$ cat config.mk
export PLATFORM = asap7
export DESIGN_NAME = pwm_pr_demod
export DESIGN_NICKNAME = d
export VERILOG_FILES = /design/src/rtl/pwm_pr_demod.sv
export SDC_FILE = /design/constraint.sdc
export NUM_CORES = 1
export LEC_CHECK = 0
export BUFFER_PORTS_ARGS = -buffer_cell BUFx4_ASAP7_75t_R
export CORE_ASPECT_RATIO = 0.7
export CORE_MARGIN = 3
export CORE_UTILIZATION = 30
export CORNER = BC
export DETAILED_ROUTE_END_ITERATION = 10
export HOLD_SLACK_MARGIN = 3.0
export PLACE_DENSITY = 0.5
export SLEW_MARGIN = 0
export SYNTH_ARGS = -nofsm -noshare
export SYNTH_HDL_FRONTEND = slang
export SYNTH_SLANG_ARGS = --single-unit
$ cat constraint.sdc
# times in ps, capacitances in fF
create_clock -name clk -period 515 [get_ports clk]
set_clock_uncertainty 20 [all_clocks]
set_input_delay 25.75 -clock clk [delete_from_list [all_inputs] [get_ports clk]]
set_output_delay 25.75 -clock clk [all_outputs]
set_load 1 [all_outputs]
$ cat src/rtl/pwm_pr_demod.sv
// pwm_pr_demod: receiver for a bit-reversed-counter PWM stream.
// It counts the ones in the stream over fixed windows of `period` clocks.
// Each completed window is handed downstream as the recovered duty value
// through a valid/ready handshake.
module pwm_pr_demod #(
   parameter int period      = 16,
   parameter int sync_stages = 2
) (
   input  logic                       clk,
   input  logic                       rst_n,
   input  logic                       in,
   output logic [$clog2(period)-1:0]  out,
   output logic                       valid,
   input  logic                       ready,
   output logic                       sat,
   output logic                       ovf
);

   localparam int n = $clog2(period);

   // The last window slot doubles as the saturated result, because the
   // modulator can never legitimately produce more than period-1 ones.
   localparam logic [n-1:0] wcnt_last  = (n)'(period - 1);
   localparam logic [n-1:0] wcnt_one   = (n)'(1);
   localparam logic [n:0]   full_count = (n + 1)'(period);

   logic s;

   // The input may come from another board, so it is retimed unless the
   // stream is already known to be in this clock domain.
   generate
      if (sync_stages == 0) begin : g_nosync
         assign s = in;
      end else begin : g_sync
         logic [sync_stages-1:0] sync_q;
         logic [sync_stages-1:0] sync_d;

         // Shift the raw input one stage along the synchronizer chain.
         always_comb begin
            sync_d    = sync_q;
            sync_d[0] = in;
            for (int i = 1; i < sync_stages; i++) begin
               sync_d[i] = sync_q[i-1];
            end
         end

         // Synchronizer flops; cleared on reset so no stale bit leaks into the first window.
         always_ff @(posedge clk) begin
            if (!rst_n) begin
               sync_q <= '0;
            end else begin
               sync_q <= sync_d;
            end
         end

         assign s = sync_q[sync_stages-1];
      end
   endgenerate

   logic [n-1:0] wcnt_q, wcnt_d;
   logic [n:0]   acc_q, acc_d;
   logic [n-1:0] out_q, out_d;
   logic         valid_q, valid_d;
   logic         sat_q, sat_d;
   logic         ovf_q, ovf_d;

   logic         win_close;
   logic [n:0]   total;
   logic         rsat;
   logic [n-1:0] result;

   // Window counting, accumulation and the single-entry output register.
   always_comb begin
      wcnt_d  = wcnt_q + wcnt_one;
      total   = acc_q + {{n{1'b0}}, s};
      rsat    = (total == full_count);
      result  = rsat ? wcnt_last : total[n-1:0];
      win_close = (wcnt_q == wcnt_last);

      acc_d   = (wcnt_q == '0) ? {{n{1'b0}}, s} : total;
      out_d   = out_q;
      valid_d = valid_q;
      sat_d   = sat_q;
      ovf_d   = ovf_q;

      if (valid_q && ready) begin
         valid_d = 1'b0;
      end

      if (win_close) begin
         if (!valid_q || ready) begin
            out_d   = result;
            sat_d   = rsat;
            valid_d = 1'b1;
         end else begin
            ovf_d   = 1'b1;
         end
      end
   end

   // State registers; reset discards any partial window and restarts at slot 0.
   always_ff @(posedge clk) begin
      if (!rst_n) begin
         wcnt_q  <= '0;
         acc_q   <= '0;
         out_q   <= '0;
         valid_q <= 1'b0;
         sat_q   <= 1'b0;
         ovf_q   <= 1'b0;
      end else begin
         wcnt_q  <= wcnt_d;
         acc_q   <= acc_d;
         out_q   <= out_d;
         valid_q <= valid_d;
         sat_q   <= sat_d;
         ovf_q   <= ovf_d;
      end
   end

   assign out   = out_q;
   assign valid = valid_q;
   assign sat   = sat_q;
   assign ovf   = ovf_q;

endmodule

==> After elaboration in Yosys (flattened, before gate mapping) <==
Index checks and enable logic that the tools add are counted.
{ "op_classes": {"n_eq_ne": 2, "n_reduce_logical": 7, "bitwise": 2, "muxes": 5, "addsub": 2} }
{ "op_table": {"columns": ["cell", "n"], "rows": [
  ["adder 5 x 1 -> 5 bit", 1],
  ["== test 5 bit, second input constant", 1],
  ["adder 4 x 1 -> 4 bit, second input constant", 1],
  ["== test 4 bit, second input constant", 1],
  ["logical NOT 4 bit", 1],
  ["two-way mux 1 bit", 4],
  ["two-way mux 4 bit", 1],
  ["AND reduction 2 bit", 2],
  ["inverter 1 bit", 2],
  ["OR reduction 2 bit", 1],
  ["logical AND 1 bit", 1],
  ["logical NOT 1 bit", 1],
  ["logical OR 1 bit", 1]
]} }
{ "totals": {"input_bits": 4, "output_inout_bits": 7, "ff_bits": 18} }

==> Logic depth before layout (Yosys ltp) <==
Gate-level depths: netlist of the first run.
{ "logic_depth": {"ltp_word": 4, "mapped_depth": 5, "ltp_nobuf": 4} }

==> Worst setup path before layout of the first run <==
Ideal clock, no wire load.
{ "synth_timing": {"kind": "reg-to-reg", "startpoint": "register g_sync.sync_q[1]", "endpoint": "register sat_q (netlist: sat)", "period_less_slack_ps": 196.4, "stages_incl_launch_ff": 6, "slack_ps": 318.6, "path_buffers": 1, "t_arrival_ps": 161.4, "t_required_ps": 480.0, "cell_sequence": "DFFHQNx1 BUFx6f OR5x1 XOR2x2 AND5x1 OR2x2"} }
{ "synth_between": {"elab_chain_len": 2} }
{ "synth_rtl": {"columns": ["item", "line", "source"], "rows": [
  ["start, declared", "35", "logic [sync_stages-1:0] sync_q;"],
  ["start signal, assigned", "52", "sync_q <= sync_d;"],
  ["adder 5 x 1 -> 5 bit", "75", "total = acc_q + {{n{1'b0}}, s};"],
  ["== test 5 bit", "76", "rsat = (total == full_count);"],
  ["end signal, assigned", "115", "sat_q <= sat_d;"],
  ["end, declared", "64", "logic sat_q, sat_d;"]
]} }
No other way between the ends.
A chain may end at the register's enable or synchronous reset.

==> Worst setup path in the final report of the first run <==
Same ends and word-level chain as after synthesis.

==> results.toml, run 1 <==
[placed_design]
portBuffers = 10
place_inst = 127
place_area_um2 = 13.31
hpwl_um = 150
gp_congestion = 0.4866

[global_routing]
grt-ovfl-total = 0
groute.layer.m4.usage = 0.01230
grtUsagem2 = 0.04081
grt_pass1_wl_um = 314
grt-busiest-layer = "M2"
grt_start_max_net_pins = 18
track_usage = 0.01694
grt_pass1_vias = 654
use_m3 = 0.02373

[sta]
hold_viol = 0
rsz0062_at_grt = "no"
period_needed_ps = 204.7
slew_headroom = 0.8264
holdWs_ps = 7.290
fmaxAchievable_mhz = 4886
tns_ps = 0
setup_viol = 0
tightestPinTransition_ps = 55.56
maxSlewViolCount = 0
min_period_over_period = 0.3974

[synth]
synth_cell_types = 24
avgSynthCellArea_um2 = 0.1376
yosysSeqAreaShare = 0.4489
syn_nets = 89
synth_top_area_share = 0.4489
yosysTopAreaCell = "DFFHQNx1"
yosysWarnings = 1
synth-seq-cells = 18
synthCells = 85
syn_area_um2 = 11.69
synth.top_cells.by_area = "DFFHQNx1, XOR2x2, AND3x1"

[drt]
num_vias = 713
routedWlPerCell_um = 1.423
ant_nets = 0
drt-initial-drc-count = 7
routed_wl_um = 195
dr.pass1.iters = 2
drcViolationCount = 0
viasPerCell = 5.204

[clock_network]
cts_max_level = 1
path_clk_slew_ps = 23
cts.repair.resized = 0
cts_tree = "built"
cts_setup_buffers = 0
cts-buffers-inserted = 3
cts_hold_buf = 5
insertion_delay_ps = 34
cts.path.max_buffers = 2
root_buffer = "BUFx2"
cts.sinks = 18

[critical_path]
cp-startpoint = "g_sync.sync_q[1]$_SDFF_PN0_"
start_kind = "flop"
cp_max_fo = 8
endpoint_kind = "flop"
critical_path.endpoint = "sat$_SDFFE_PN0P_"
reg2reg_depth = 4
r2r-end = "sat$_SDFFE_PN0P_"
crit_type = "reg2reg"
crit_arrival_ps = 212
r2r_slack_ps = 310
r2r_start = "g_sync.sync_q[1]$_SDFF_PN0_"
required_ps = 522

[final_layout]
diodes = 0
layout-drive-gt1-share = 0.4059
synthToLayoutAreaGrowth_pct = 20.45
fillCellCount = 178
final_area_um2 = 14.08
nNetsFinal = 106
final_cells = 137

[pwr]
switchingPower_uw = 22.17
clkPwrFrac = 0.317
power_frac_comb = 0.083
p_leak_uw = 0.008941
pwr_density_cell_nw_per_um2 = 6573
max-vdd-ir-drop_uv = 1740
p_int_uw = 70.40
switching_share = 0.2394
power_uw = 92.58
power_frac_seq = 0.600

[floorplan]
fp-row-count = 18
die_y_um = 11.22
ioPinCount = 11
start_util = 0.3252
die_area_um2 = 151.1
core_area_um2 = 35.95
die_w_um = 13.46

[status]
status = "completed"

[hold_path]
hold_path_class = "in2reg"
whs_path_depth = 3

[job]
drv_cap = 0
-- cells by family (layout without fill, tap and decap cells) --
logic type / after synthesis / after routing / synth area share
DFF: 18 / 18 / 0.4489
xor gates and xnor gates: 5 / 5 / 0.06983
and+or+nand+nor: 32 / 32 / 0.2594
buffers and inverters: 14 / 30 / 0.07606
AOI/OAI and AO/OA: 16 / 16 / 0.1459
-- per-layer routing --
layer	part of all wire	wire length, um
M2	0.51	99
M3	0.36	71
M4	0.077	15
M5	0.041	8
M6	0	0
M7	0	0
-- critical path, cell delays in order (launching register included) --
cell	delay [ps]
DFFHQNx1	60
OR5x1	39
XOR2x2	28
AND5x1	34
OR2x2	17
-- metrics by stage --
stage | utilization | setup slack (ps)
floorplan | - | 318.6
global placement | 0.3702 | 308.7
detailed placement | 0.3702 | 307.4
CTS | 0.3897 | 310.0
global route | 0.3917 | 305.1
finish | 0.3917 | 310.3
-- final cells by class --
type                            instances  area, um^2  area share
Inverter                               10      0.4374     0.03106
Sequential cell                        18       5.249      0.3727
Clock buffer                            4      0.3353     0.02381
Multi-Input combinational cell         53       5.555      0.3944
Tap cell                               36       1.050     0.07453
Timing Repair Buffer                   16       1.458      0.1035
-- registers in the layout (all words and copies together), names as in the netlist --
register,cells
wcnt_q,4
valid,1
acc_q,5
out,4
ovf,1
g_sync.sync_q,2
sat,1
-- cells in the mapped netlist --
master	instances
AND2x2	5
AND3x1	7
AND4x1	1
AND5x1	1
AO21x1	1
AO21x2	3
AOI21x1	1
BUFx2	1
BUFx3	1
BUFx6f	2
DFFHQNx1	18
INVx1	10
NAND2x1	4
NOR2x1	2
NOR2x2	1
NOR3x1	1
OA21x2	6
OAI21x1	5
OR2x2	2
OR3x1	5
OR4x1	2
OR5x1	1
XNOR2x1	1
XOR2x2	4
-- placed cells by master, fill, tap and decap left out, types with 2 or more instances in the layout --
cell type,n
INVx1,10
OAI21x1,5
NOR2x1,2
AO21x2,3
OA21x2,6
AND2x2,5
OR3x1,5
BUFx2,9
BUFx4,10
AND3x1,7
OR2x2,2
NAND2x1,4
OR4x1,2
XOR2x2,4
DFFHQNx1,18
-- how the worst min path moves through the flow --
stage                                     start  slack (ps)                           to
finish                                    rst_n           7          acc_q[4]$_SDFF_PP0_
detailed placement  g_sync.sync_q[0]$_SDFF_PN0_          13  g_sync.sync_q[1]$_SDFF_PN0_
CTS                                       ready           3             ovf$_SDFFE_PN0P_
floorplan                                 rst_n           5          acc_q[1]$_SDFF_PP0_
global route                              rst_n           7          acc_q[2]$_SDFF_PP0_
global placement    g_sync.sync_q[0]$_SDFF_PN0_          14  g_sync.sync_q[1]$_SDFF_PN0_
-- power by group through the flow --
stage	Sequential (uW)	Combinational, uW	Clock (uW)
3_3_place_gp	57.7	6.80	0
6_report	55.6	7.68	29.3
5_1_grt	55.8	8.08	32.1
3_5_place_dp	57.7	6.71	0
2_1_floorplan	57.0	6.36	0
4_1_cts	55.6	7.56	30.5
No activity file was read; power rests on OpenSTA's default activity.
==> inputs of run 2 (changes only) <==
--- a/config.mk
+++ b/config.mk
@@ -5,6 +5,7 @@
 export SDC_FILE = /design/constraint.sdc
 export NUM_CORES = 1
 export LEC_CHECK = 0
+export ABC_AREA = 1
 export BUFFER_PORTS_ARGS = -buffer_cell BUFx4_ASAP7_75t_R
 export CORE_ASPECT_RATIO = 0.7
 export CORE_MARGIN = 3
@@ -12,7 +13,7 @@
 export CORNER = BC
 export DETAILED_ROUTE_END_ITERATION = 10
 export HOLD_SLACK_MARGIN = 3.0
-export PLACE_DENSITY = 0.5
+export PLACE_DENSITY = 0.49
 export SLEW_MARGIN = 0
 export SYNTH_ARGS = -nofsm -noshare
 export SYNTH_HDL_FRONTEND = slang
==> constraint.sdc (replaced) <==
# times in ps, capacitances in fF
create_clock -name clk -period 210 [get_ports clk]
set_clock_uncertainty 20 [all_clocks]
set_input_delay 10.5 -clock clk [delete_from_list [all_inputs] [get_ports clk]]
set_output_delay 10.5 -clock clk [all_outputs]
set_load 1 [all_outputs]
==> run 2 against run 1 <==
  * Die area grew 4.0%
  * Sequential power increased by 150%
  * Synthesized area rose by 8.0%
  * Fmax rose by 11%
  * Non-clock buffer count is 1 higher
  * Combinational power increased to 3.0 times the previous value
  * Via count up 1.4%
  * Cell area is 9.4% higher
  * Critical endpoint is now out[3]$_SDFFE_PN0P_
  * Highest routed layer unchanged
==> results.toml, run 2 <==
[placed_design]
hpwl_um = 157.7
dp_slack_ps = 29.36
gp_congestion = 0.5049
portBuffers = 10

[synth]
yosysSeqAreaShare = 0.4157
synth.top_cells.by_area = "DFFHQNx1, NOR2x1, INVx1"
avgSynthCellArea_um2 = 0.1372
yosysMostFrequentCell = "DFFHQNx1"
yosysTopAreaCell = "DFFHQNx1"
synthArstFlopShare = 0
ys.flop_type = "DFFHQNx1"
yosysWarnings = 1
synthTopCellsByCount = "DFFHQNx1, INVx1, NOR2x1"
synthCells = 92
synth_cell_types = 24
synth-seq-cells = 18
syn_area_um2 = 12.63
synth_top_area_share = 0.4157
syn_nets = 96

[final_layout]
nNetsFinal = 117
fillCellCount = 188
diodes = 0
final_cell_mix = "DFFHQNx1, INVx1, NOR2x1, BUFx2, BUFx4"
largest_reg_flops = 5
synthToLayoutAreaGrowth_pct = 22.06
final_common_cell = "DFFHQNx1"
top_register = "acc_q"
multiInputGateArea_um2 = 6.488
layout-drive-gt1-share = 0.3423
regArea_um2 = 5.249

[job]
drv_cap = 0

[sta]
tns_ps = 0
min_period_over_period = 0.8758
slew_headroom = 0.7906
hold_viol = 0
maxSlewViolCount = 0
fmaxAchievable_mhz = 5437
period_needed_ps = 183.9
rsz0062_at_grt = "no"
tightestPinTransition_ps = 67.01
fin_ws_ps = 26.08
setup_viol = 0

[global_routing]
grt_pass1_wl_um = 317
track_usage = 0.01594
grt_pass1_vias = 649
grt_start_max_net_pins = 10
grt-ovfl-total = 0

[drt]
dr.pass1.iters = 4
drt-m2-wl_um = 92
routedWlPerCell_um = 1.309
viasPerCell = 4.852
drt-initial-drc-count = 21
routed_wl_um = 195
num_vias = 723
dr_wl_m4_um = 21
m3_wirelength_um = 78
drcViolationCount = 0
ant_nets = 0

[critical_path]
cp_max_fo = 5
reg2reg_depth = 5
start_kind = "flop"
r2r_slack_ps = 26
crit_type = "reg2reg"
required_ps = 210
r2r_start = "g_sync.sync_q[1]$_SDFF_PN0_"
endpoint_kind = "flop"
cp-startpoint = "g_sync.sync_q[1]$_SDFF_PN0_"
critical_path.endpoint = "out[3]$_SDFFE_PN0P_"
crit_arrival_ps = 184
r2r-end = "out[3]$_SDFFE_PN0P_"

[floorplan]
ioPinCount = 11
die_y_um = 11.43
start_util = 0.3187
die_area_um2 = 157.2
fp-row-count = 19
core_area_um2 = 39.61
die_w_um = 13.75

[clock_network]
cts.sinks = 18
path_clk_slew_ps = 21
cts_tree = "built"
cts_setup_buffers = 0
cts-buffers-inserted = 3
root_buffer = "BUFx2"
cts.repair.resized = 0
cts.path.max_buffers = 2
insertion_delay_ps = 32
cts_max_level = 1

[pwr]
p_leak_uw = 0.009106
pwr_density_cell_nw_per_um2 = 14100
power_uw = 217.3
max-vdd-ir-drop_uv = 2505

[hold_path]
worstHoldStart = "in"
hold_path_class = "in2reg"

[status]
status = "completed"
## run 2: timing repair
item | CTS | global route
endpoints found under the setup margin | 0 | 0
hold buffers | 7 | 0
endpoints found under the hold margin | 16 | 0
## run 2: metal layers
| metal | share of wire | vias to the layer above | GRT usage |
|---|---|---|---|
| M6 | 0 | 0 | 0 |
| M4 | 0.11 | 5 | 0.01378 |
| M2 | 0.47 | 373 | 0.03778 |
| M1 | - | 320 | - |
| M7 | 0 | - | 0 |
| M3 | 0.40 | 25 | 0.02425 |
| M5 | 0.010 | 0 | 0.003015 |
## run 2: worst min path at each step
stage | to | slack [ps] | depth (start not counted)
after floorplan | g_sync.sync_q[0]$_SDFF_PN0_ | -7 | 1
after global placement | g_sync.sync_q[0]$_SDFF_PN0_ | 10 | 2
after detailed placement | g_sync.sync_q[0]$_SDFF_PN0_ | 10 | 2
after CTS | g_sync.sync_q[0]$_SDFF_PN0_ | 7 | 5
after global routing | g_sync.sync_q[0]$_SDFF_PN0_ | 7 | 5
final | g_sync.sync_q[0]$_SDFF_PN0_ | 8 | 5
## run 2: per-stage QoR
step	hold slack, ps	utilization	cells	area [um^2]
global placement	10.26	0.3706	139	14.68
global route	6.583	0.3890	149	15.41
finish	8.348	0.3890	149	15.41
CTS	6.872	0.3890	149	15.41
detailed placement	10.23	0.3706	139	14.68
floorplan	-7.347	-	92	12.63
## run 2: cell type report
class	count	share of cell area
Inverter	18	0.05298
Timing Repair Buffer	17	0.09934
Clock buffer	3	0.01419
Tap cell	38	0.07190
Multi-Input combinational cell	55	0.4210
Sequential cell	18	0.3406
## run 2: report_power, final
part | leakage, uW | total (uW) | internal [uW] | switching (uW)
Sequential | 0.00295 | 137 | 132 | 5.06
Clock | 0.000130 | 57.4 | 19.6 | 37.8
Combinational | 0.00603 | 23.0 | 11.0 | 12.0
## run 2: worst max-delay path, cell delays in order, from the launching register on
cell	delay, ps
DFFHQNx1	55
NOR3x1	28
XOR2x1	28
NOR3x2	14
NAND3x2	14
AOI21x1	11
## run 2: cell families (layout without fill, tap and decap cells)
logic type / after synthesis / count (layout) / share of synthesized area
AND/OR/NAND/NOR: 36 / 36 / 0.3406
buffers and inverters: 19 / 38 / 0.07044
flip-flops: 18 / 18 / 0.4157
AO/OA/AOI/OAI: 16 / 16 / 0.1339
XOR/XNOR: 3 / 3 / 0.03926
==> inputs of run 3 (changes only) <==
--- a/config.mk
+++ b/config.mk
@@ -13,7 +13,6 @@
 export CORNER = BC
 export DETAILED_ROUTE_END_ITERATION = 10
 export HOLD_SLACK_MARGIN = 3.0
-export PLACE_DENSITY = 0.49
 export SLEW_MARGIN = 0
 export SYNTH_ARGS = -nofsm -noshare
 export SYNTH_HDL_FRONTEND = slang
==> run 3 against run 2 <==
  * Critical path depth stayed put
  * Utilization unchanged
  * Fmax hardly changed
  * Sequential power barely moved
  * Die area stayed put
  * Via count up 0.55%
  * First-iteration DRC count decreased by 38%
==> results.toml, run 3 (synthesized netlist as in run 2, its figures left out) <==
[clock_network]
cts_tree = "built"
cts.sinks = 18
path_clk_slew_ps = 21
insertion_delay_ps = 32
cts.path.max_buffers = 2
cts-buffers-inserted = 3
root_buffer = "BUFx2"
cts_max_level = 1

[floorplan]
die_y_um = 11.43
die_w_um = 13.75
ioPinCount = 11
core_area_um2 = 39.61
die_area_um2 = 157.2
fp-row-count = 19
start_util = 0.3187

[global_routing]
grt_start_max_net_pins = 10
grt-ovfl-total = 0
track_usage = 0.01671
grt_pass1_wl_um = 336
grt_pass1_vias = 726

[sta]
fin_ws_ps = 25.94
fmaxAchievable_mhz = 5433
tns_ps = 0
setup_viol = 0
min_period_over_period = 0.8765
rsz0062_at_grt = "no"
hold_viol = 0
tightestPinTransition_ps = 69.73
period_needed_ps = 184.1
maxSlewViolCount = 0
slew_headroom = 0.7821

[critical_path]
cpPeakStageDelay_ps = 55
crit_family = "simple AND/OR/NAND/NOR gates"
cp_num_buf_inv = 0
required_ps = 211
crit_arrival_ps = 185
start_kind = "flop"
crit_path_cell_trace = "NOR3x1 > XOR2x1 > NOR3x2 > NAND3x2 > AOI21x1"
crit_type = "reg2reg"
cp_max_fo = 5
endpoint_kind = "flop"
cp_slowest_cell = "DFFHQNx1"

[final_layout]
final_common_cell = "DFFHQNx1"
largest_reg_flops = 5
diodes = 0
final_cells = 149
top_register = "acc_q"
fillCellCount = 195
synthToLayoutAreaGrowth_pct = 22.06
layout-drive-gt1-share = 0.3423
nNetsFinal = 117
final_cell_mix = "DFFHQNx1, INVx1, NOR2x1, BUFx2, BUFx4"

[placed_design]
gp_congestion = 0.4830
place_inst = 139
hpwl_um = 159.4
portBuffers = 10
dp_slack_ps = 27.22

[drt]
ant_nets = 0
routedWlPerCell_um = 1.315
drcViolationCount = 0
dr.pass1.iters = 2
num_vias = 727
routed_wl_um = 196
viasPerCell = 4.879
drt-initial-drc-count = 13

[pwr]
pwr_density_cell_nw_per_um2 = 14130
max-vdd-ir-drop_uv = 2688
p_leak_uw = 0.009106

[job]
drv_cap = 0

[status]
status = "completed"

[hold_path]
hold_path_class = "in2reg"
run 3: cell counts in the layout (fill, tap and decap cells not counted):
Identical to the previous run, type by type.
run 3: path summary, 6_finish.rpt:
path | from | end | slack [ps] | cells after the start
max | g_sync.sync_q[1]$_SDFF_PN0_ | out[2]$_SDFFE_PN0P_ | 26 | 5
min | in | g_sync.sync_q[0]$_SDFF_PN0_ | 8 | 5
max reg2reg | g_sync.sync_q[1]$_SDFF_PN0_ | out[2]$_SDFFE_PN0P_ | 26 | 5
min reg2reg | g_sync.sync_q[0]$_SDFF_PN0_ | g_sync.sync_q[1]$_SDFF_PN0_ | 13 | 1
run 3: layout make-up:
type / count / area (um^2) / share of cell area
multi-input cells: 55 / 6.488 / 0.4210
flip-flops and latches: 18 / 5.249 / 0.3406
repair buffers: 17 / 1.531 / 0.09934
well taps: 38 / 1.108 / 0.07190
inverters: 18 / 0.8165 / 0.05298
clock buffers: 3 / 0.2187 / 0.01419
run 3: power by group:
group	internal, uW	leakage (uW)	switching (uW)
logic	11.0	0.00603	12.0
clock network	19.6	0.000130	38.2
registers	132	0.00295	5.09
run 3: routing by layer:
metal,track usage,vias up,routed length (um)
M5,0.005025,0,6
M6,0,0,0
M1,-,319,-
M4,0.01354,9,16
M3,0.02651,15,82
M7,0,-,0
M2,0.03757,384,91
run 3: worst min-delay path: cells and delay by family:
kind,cells,cell delay (ps)
buffers and inverters,4,51
AND/OR/NAND/NOR,1,12
run 3: per-stage QoR:
| step | hold slack (ps) | cell area, um^2 | power, uW | utilization |
|---|---|---|---|---|
| floorplan | -7.347 | 12.63 | 159.1 | - |
| global placement | 10.14 | 14.68 | 162.2 | 0.3706 |
| detailed placement | 10.19 | 14.68 | 162.4 | 0.3706 |
| CTS | 7.326 | 15.41 | 219.0 | 0.3890 |
| global route | 7.470 | 15.41 | 224.3 | 0.3890 |
| finish | 8.422 | 15.41 | 217.8 | 0.3890 |
run 3: what timing repair did:
action / 4_1_cts / 5_1_grt
setup buffers: 0 / 0
gates resized for setup: 0 / 0
hold buffers: 7 / 0
endpoints found under the hold margin: 16 / 0
